**src/rtl/dsi_pixel_unpacker.sv**
```systemverilog
// RGB888 payload unpacker: groups of three DSI payload bytes become one 24-bit
// pixel, buffered in a small FIFO that the display timing stage pops.
module dsi_pixel_unpacker #(
  parameter int DEPTH = 16,
  parameter int AW    = 4
) (
  input  logic          clk,
  input  logic          rst,
  input  logic          sof,
  input  logic          byte_valid,
  input  logic [7:0]    byte_data,
  output logic          byte_ready,
  input  logic          pix_rd,
  output logic [23:0]   pixel_data,
  output logic          pixel_valid,
  output logic [AW:0]   fifo_level,
  output logic          overflow,
  output logic          underflow
);

  localparam logic [AW:0] FULL_LEVEL = (AW + 1)'(DEPTH);

  typedef enum logic [1:0] {
    PH_R = 2'd0,
    PH_G = 2'd1,
    PH_B = 2'd2
  } phase_e;

  phase_e        phase_q, phase_d;
  logic [7:0]    hold_r, hold_g;
  logic [23:0]   mem [DEPTH];
  logic [AW-1:0] wptr, rptr;
  logic [AW:0]   count;
  logic          fifo_empty;
  logic          accept;
  logic          wr_en;
  logic          rd_en;

  // byte_ready uses the count before any same-cycle sof flush.
  assign byte_ready = (count != FULL_LEVEL);
  assign fifo_empty = (count == '0);
  assign accept     = byte_valid && byte_ready;
  assign wr_en      = accept && (phase_q == PH_B) && !sof;
  assign rd_en      = pix_rd && !fifo_empty && !sof;
  assign fifo_level = count;

  // NOTE: always_comb assigns every output a default first so no latch is inferred.
  always_comb begin
    phase_d = phase_q;
    if (sof) begin
      phase_d = accept ? PH_G : PH_R;
    end else if (accept) begin
      case (phase_q)
        PH_R:    phase_d = PH_G;
        PH_G:    phase_d = PH_B;
        default: phase_d = PH_R;
      endcase
    end
  end

  // NOTE: sequential state uses non-blocking assignments so every register samples pre-edge values.
  always_ff @(posedge clk) begin
    if (rst) begin
      phase_q <= PH_R;
    end else begin
      phase_q <= phase_d;
    end
  end

  // A byte arriving with sof is the red byte of the new frame.
  always_ff @(posedge clk) begin
    if (rst) begin
      hold_r <= '0;
      hold_g <= '0;
    end else if (accept) begin
      if (sof || phase_q == PH_R) begin
        hold_r <= byte_data;
      end else if (phase_q == PH_G) begin
        hold_g <= byte_data;
      end
    end
  end

  // NOTE: the storage array has no reset; pointers and count define which entries are valid.
  always_ff @(posedge clk) begin
    if (wr_en) begin
      mem[wptr] <= {hold_r, hold_g, byte_data};
    end
  end

  always_ff @(posedge clk) begin
    if (rst || sof) begin
      wptr  <= '0;
      rptr  <= '0;
      count <= '0;
    end else begin
      if (wr_en) begin
        wptr <= wptr + 1'b1;
      end
      if (rd_en) begin
        rptr <= rptr + 1'b1;
      end
      case ({wr_en, rd_en})
        2'b10:   count <= count + 1'b1;
        2'b01:   count <= count - 1'b1;
        default: count <= count;
      endcase
    end
  end

  // Empty pops and pops swallowed by sof drive black; otherwise data holds.
  always_ff @(posedge clk) begin
    if (rst) begin
      pixel_data  <= '0;
      pixel_valid <= 1'b0;
    end else begin
      pixel_valid <= rd_en;
      if (rd_en) begin
        pixel_data <= mem[rptr];
      end else if (pix_rd) begin
        pixel_data <= '0;
      end
    end
  end

  always_ff @(posedge clk) begin
    if (rst) begin
      overflow  <= 1'b0;
      underflow <= 1'b0;
    end else begin
      if (byte_valid && !byte_ready) begin
        overflow <= 1'b1;
      end
      if (pix_rd && fifo_empty && !sof) begin
        underflow <= 1'b1;
      end
    end
  end

endmodule

```
**config.mk**
```make
export PLATFORM = ihp-sg13g2
export DESIGN_NAME = dsi_pixel_unpacker
export DESIGN_NICKNAME = d
export VERILOG_FILES = /design/src/rtl/dsi_pixel_unpacker.sv
export SDC_FILE = /design/constraint.sdc
export NUM_CORES = 1
export LEC_CHECK = 0
export BUFFER_PORTS_ARGS = -buffer_cell sg13g2_buf_2
export CAP_MARGIN = 40
export CORE_UTILIZATION = 62
export DETAILED_ROUTE_END_ITERATION = 8
export GPL_TIMING_DRIVEN = 1
export PLACE_DENSITY_LB_ADDON = 0.1
export SETUP_SLACK_MARGIN = 0.1
export SLEW_MARGIN = 15
export SYNTH_ARGS = -nofsm -noshare
export SYNTH_HDL_FRONTEND = slang
export SYNTH_SLANG_ARGS = --single-unit
```
**constraint.sdc**
```tcl
create_clock -name clk -period 3.32 [get_ports clk]
set_input_delay 0.83 -clock clk [delete_from_list [all_inputs] [get_ports clk]]
set_output_delay 0.83 -clock clk [all_outputs]
set_load 0.01 [all_outputs]
```
==> reports/qor.yml <==
drt:
  total_drc_errors_in_the_routed_layout: 0
  routed_wl_microns: 65400
  vias_per_cell: 5.92
  drt_iter0_markers: 542
  wire_per_inst_microns: 31.9
  via_count: 12100
  detail_route.first_pass.iterations: 4
  detail-route-antenna-nets: 0
synth:
  synth-main-ff-cell: "dfrbpq_1"
  syn-cell-area_sq_mm: 0.0382
  synth_warnings: 1
  netlist.top_cell.by_area: "dfrbpq_1"
  synth.ff_latch_count: 446
  synthesis.area_per_instance_sq_um: 25.6
  synth_sequential_area_ratio_pct: 57.2
  ys_top_cells_by_count: "mux2_1, dfrbpq_1, buf_1"
  netlist_instances: 1492
  most_common_cell_in_the_netlist: "mux2_1"
  synth_largest_type_area_fraction_pct: 57.2
  yosys-top-cells-area: "dfrbpq_1, mux2_1, mux4_1, buf_1, buf_16"
  ys_types: 32
timing:
  number_of_slew_limit_violations_in_the_final_report: 0
  drv_fanout: 0
  post-route-min-period_ns: 2.45
  maximum_clock_frequency_mhz: 408
  setup_violations: 0
  timing.hold.ws_ns: 0.279
  hold_viol: 0
  worst_pin_slew_ns: 0.666
  finalCritPeriodShare_pct: 73.8
  setup_slack_ns: 0.870
  slew-limit-headroom_pct: 73.4
  total_negative_slack_ns: 0
  grt_setup_unrepaired: "false"
  final.setup_skew_ns: 0.00985
clock_tree:
  numCtsBuffers: 65
  clockBufferDepth: 3
  cts_resized: 0
  cts_max_level: 3
  clkTransAtPathRegs_ns: 0.03
  cts_num_sinks: 446
  clk_root_buffer_cell: "buf_8"
  worstSkewPairLatency_ns: 0.34
  tritoncts: "done"
  cts_hold_buffers: 0
  cts_setup_buffers: 0
pwr:
  power.leakage_nw: 1360
  power_switching_mw: 1.64
  clockPowerShare_pct: 35.3
  maximum_resistive_drop_on_vdd_uv: 7400
  p_int_mw: 10.0
  fin_total_pwr_mw: 11.6
  combPwrFrac_pct: 1.8
  power_per_cell_area_mw_per_mm2: 267
  p_sw_share_pct: 14.0
  share_of_total_power_in_sequential_cells_pct: 63.0
floorplan:
  floorplan.io_pins: 46
  taps: 0
  die_y_microns: 283
  die-width_microns: 283
  die_area_sq_mm: 0.0803
  floorplan.initialDensity_pct: 62.8
  rows: 65
  core-area_sq_mm: 0.0609
setup_path:
  critical_path.max_fanout: 8
  critical_path_arrival_ns: 2.66
  timing.critical_path.required_ns: 3.53
  worstSetupStartpointType: "primary input"
  setup.worst_path.class: "in -> reg"
  worstRegToRegCells: 6
  cp-end-kind: "register"
cells_and_area:
  n_fill_cell: 2496
  layout-area-overhead-vs-synth_pct: 14.2
  final_layout_size_suffix_gt1_share_pct: 6.29
  post-route-util_pct: 71.7
  antenna_cells_inserted: 0
  nets: 2064
hold_path:
  min_delay_path_depth: 2
  hold_path_class: "reg -> reg"
run:
  maxCapViolations: 0
global_route:
  number_of_antenna_violations_at_the_first_check_in_global_routing: 0
  track_usage_pct: 10.6
  grt_start_max_net_pins: 9
  grt_overflow: 0
  first_global_vias: 13300
  grt_first_pass_wirelength_microns: 99300
place:
  preCtsSetupSlack_ns: 0.550
  dp.final_hpwl_microns: 48500
  gp_congestion: 0.461
  port_buffers: 45
outcome:
  outcome: "completed"
registers in the layout, indices dropped and copies added (netlist names), 2 cells and up, named ones only:
register    flops
mem           384
pixel_data     24
hold_g          8
hold_r          8
fifo_level      5
rptr            4
wptr            4
phase_q         2
critical path: stages:
cell and delay, ns:
buf_2 0.08, nand3b_1 0.28, a21oi_2 0.26, nand3_1 0.19
nor2_1 0.47, buf_1 0.33, mux2_1 0.21
power groups by stage:
| stage | registers (mW) | clock network (mW) | logic, mW |
|---|---|---|---|
| 2_1_floorplan | 7.38 | 0 | 0.157 |
| 3_3_place_gp | 7.39 | 0 | 0.193 |
| 3_5_place_dp | 7.39 | 0 | 0.195 |
| 4_1_cts | 7.33 | 4.14 | 0.196 |
| 5_1_grt | 7.33 | 4.32 | 0.232 |
| 6_report | 7.33 | 4.11 | 0.207 |
layer usage:
metal	share of wire [%]	wire, microns	vias up	GRT usage, %
Metal1	-	-	6414	-
Metal2	54	35000	5581	26.0
Metal3	45	29200	144	17.4
Metal4	1.7	1100	2	0.0321
Metal5	0.0077	5	-	0
kinds of logic after synthesis:
kind of cell           count (synthesis)  synth area share, %
multiplexers                         571                 29.6
flip-flops                           446                 57.2
buffers and inverters                178                 5.99
AND/OR/NAND/NOR                      171                 3.82
AO/OA/AOI/OAI                        116                 3.06
XOR/XNOR                               9                0.342
other                                  1               0.0190
per-stage QoR:
step                      cell area (sq um)  std cells
after detailed placement              40900       1984
after global routing                  43700       2050
final                                 43700       2050
after floorplan                       41500       1937
after CTS                             43700       2050
after global placement                40900       1984
final cells by class:
| class | count | area [sq um] | area share [%] |
|---|---|---|---|
| Timing Repair Buffer | 219 | 1700 | 3.90 |
| Tie cell | 446 | 3240 | 7.41 |
| Clock inverter | 1 | 7.26 | 0.0166 |
| Multi-Input combinational cell | 867 | 14100 | 32.2 |
| Inverter | 6 | 32.7 | 0.0748 |
| Sequential cell | 446 | 21800 | 50.0 |
| Clock buffer | 65 | 2750 | 6.30 |
final timing paths:
kind                                    start                          end  slack [ns]
setup reg to reg      phase_q[1]$_SDFFE_PP0P_        mem[14][12]$_DFFE_PP_        1.20
setup / recovery                   byte_valid        mem[14][12]$_DFFE_PP_        0.87
hold / removal    pixel_data[14]$_SDFFE_PP0P_  pixel_data[14]$_SDFFE_PP0P_        0.28
hold reg to reg   pixel_data[14]$_SDFFE_PP0P_  pixel_data[14]$_SDFFE_PP0P_        0.28
placed cells by master, fill, tap and decap left out, types with 5 or more instances in the layout:
cell	netlist	layout
mux2_1	523	523
dfrbpq_1	446	446
tiehi	1	446
buf_1	92	162
nand2_1	63	63
buf_16	12	56
buf_2	24	55
o21ai_1	53	53
nor2b_1	48	48
mux4_1	48	48
a22oi_1	48	48
nor2_1	25	25
nand3_1	9	9
a21oi_1	9	9
buf_8	21	9
inv_1	6	6
xnor2_1	5	5
Note: power is estimated with default switching activity, not from simulation.
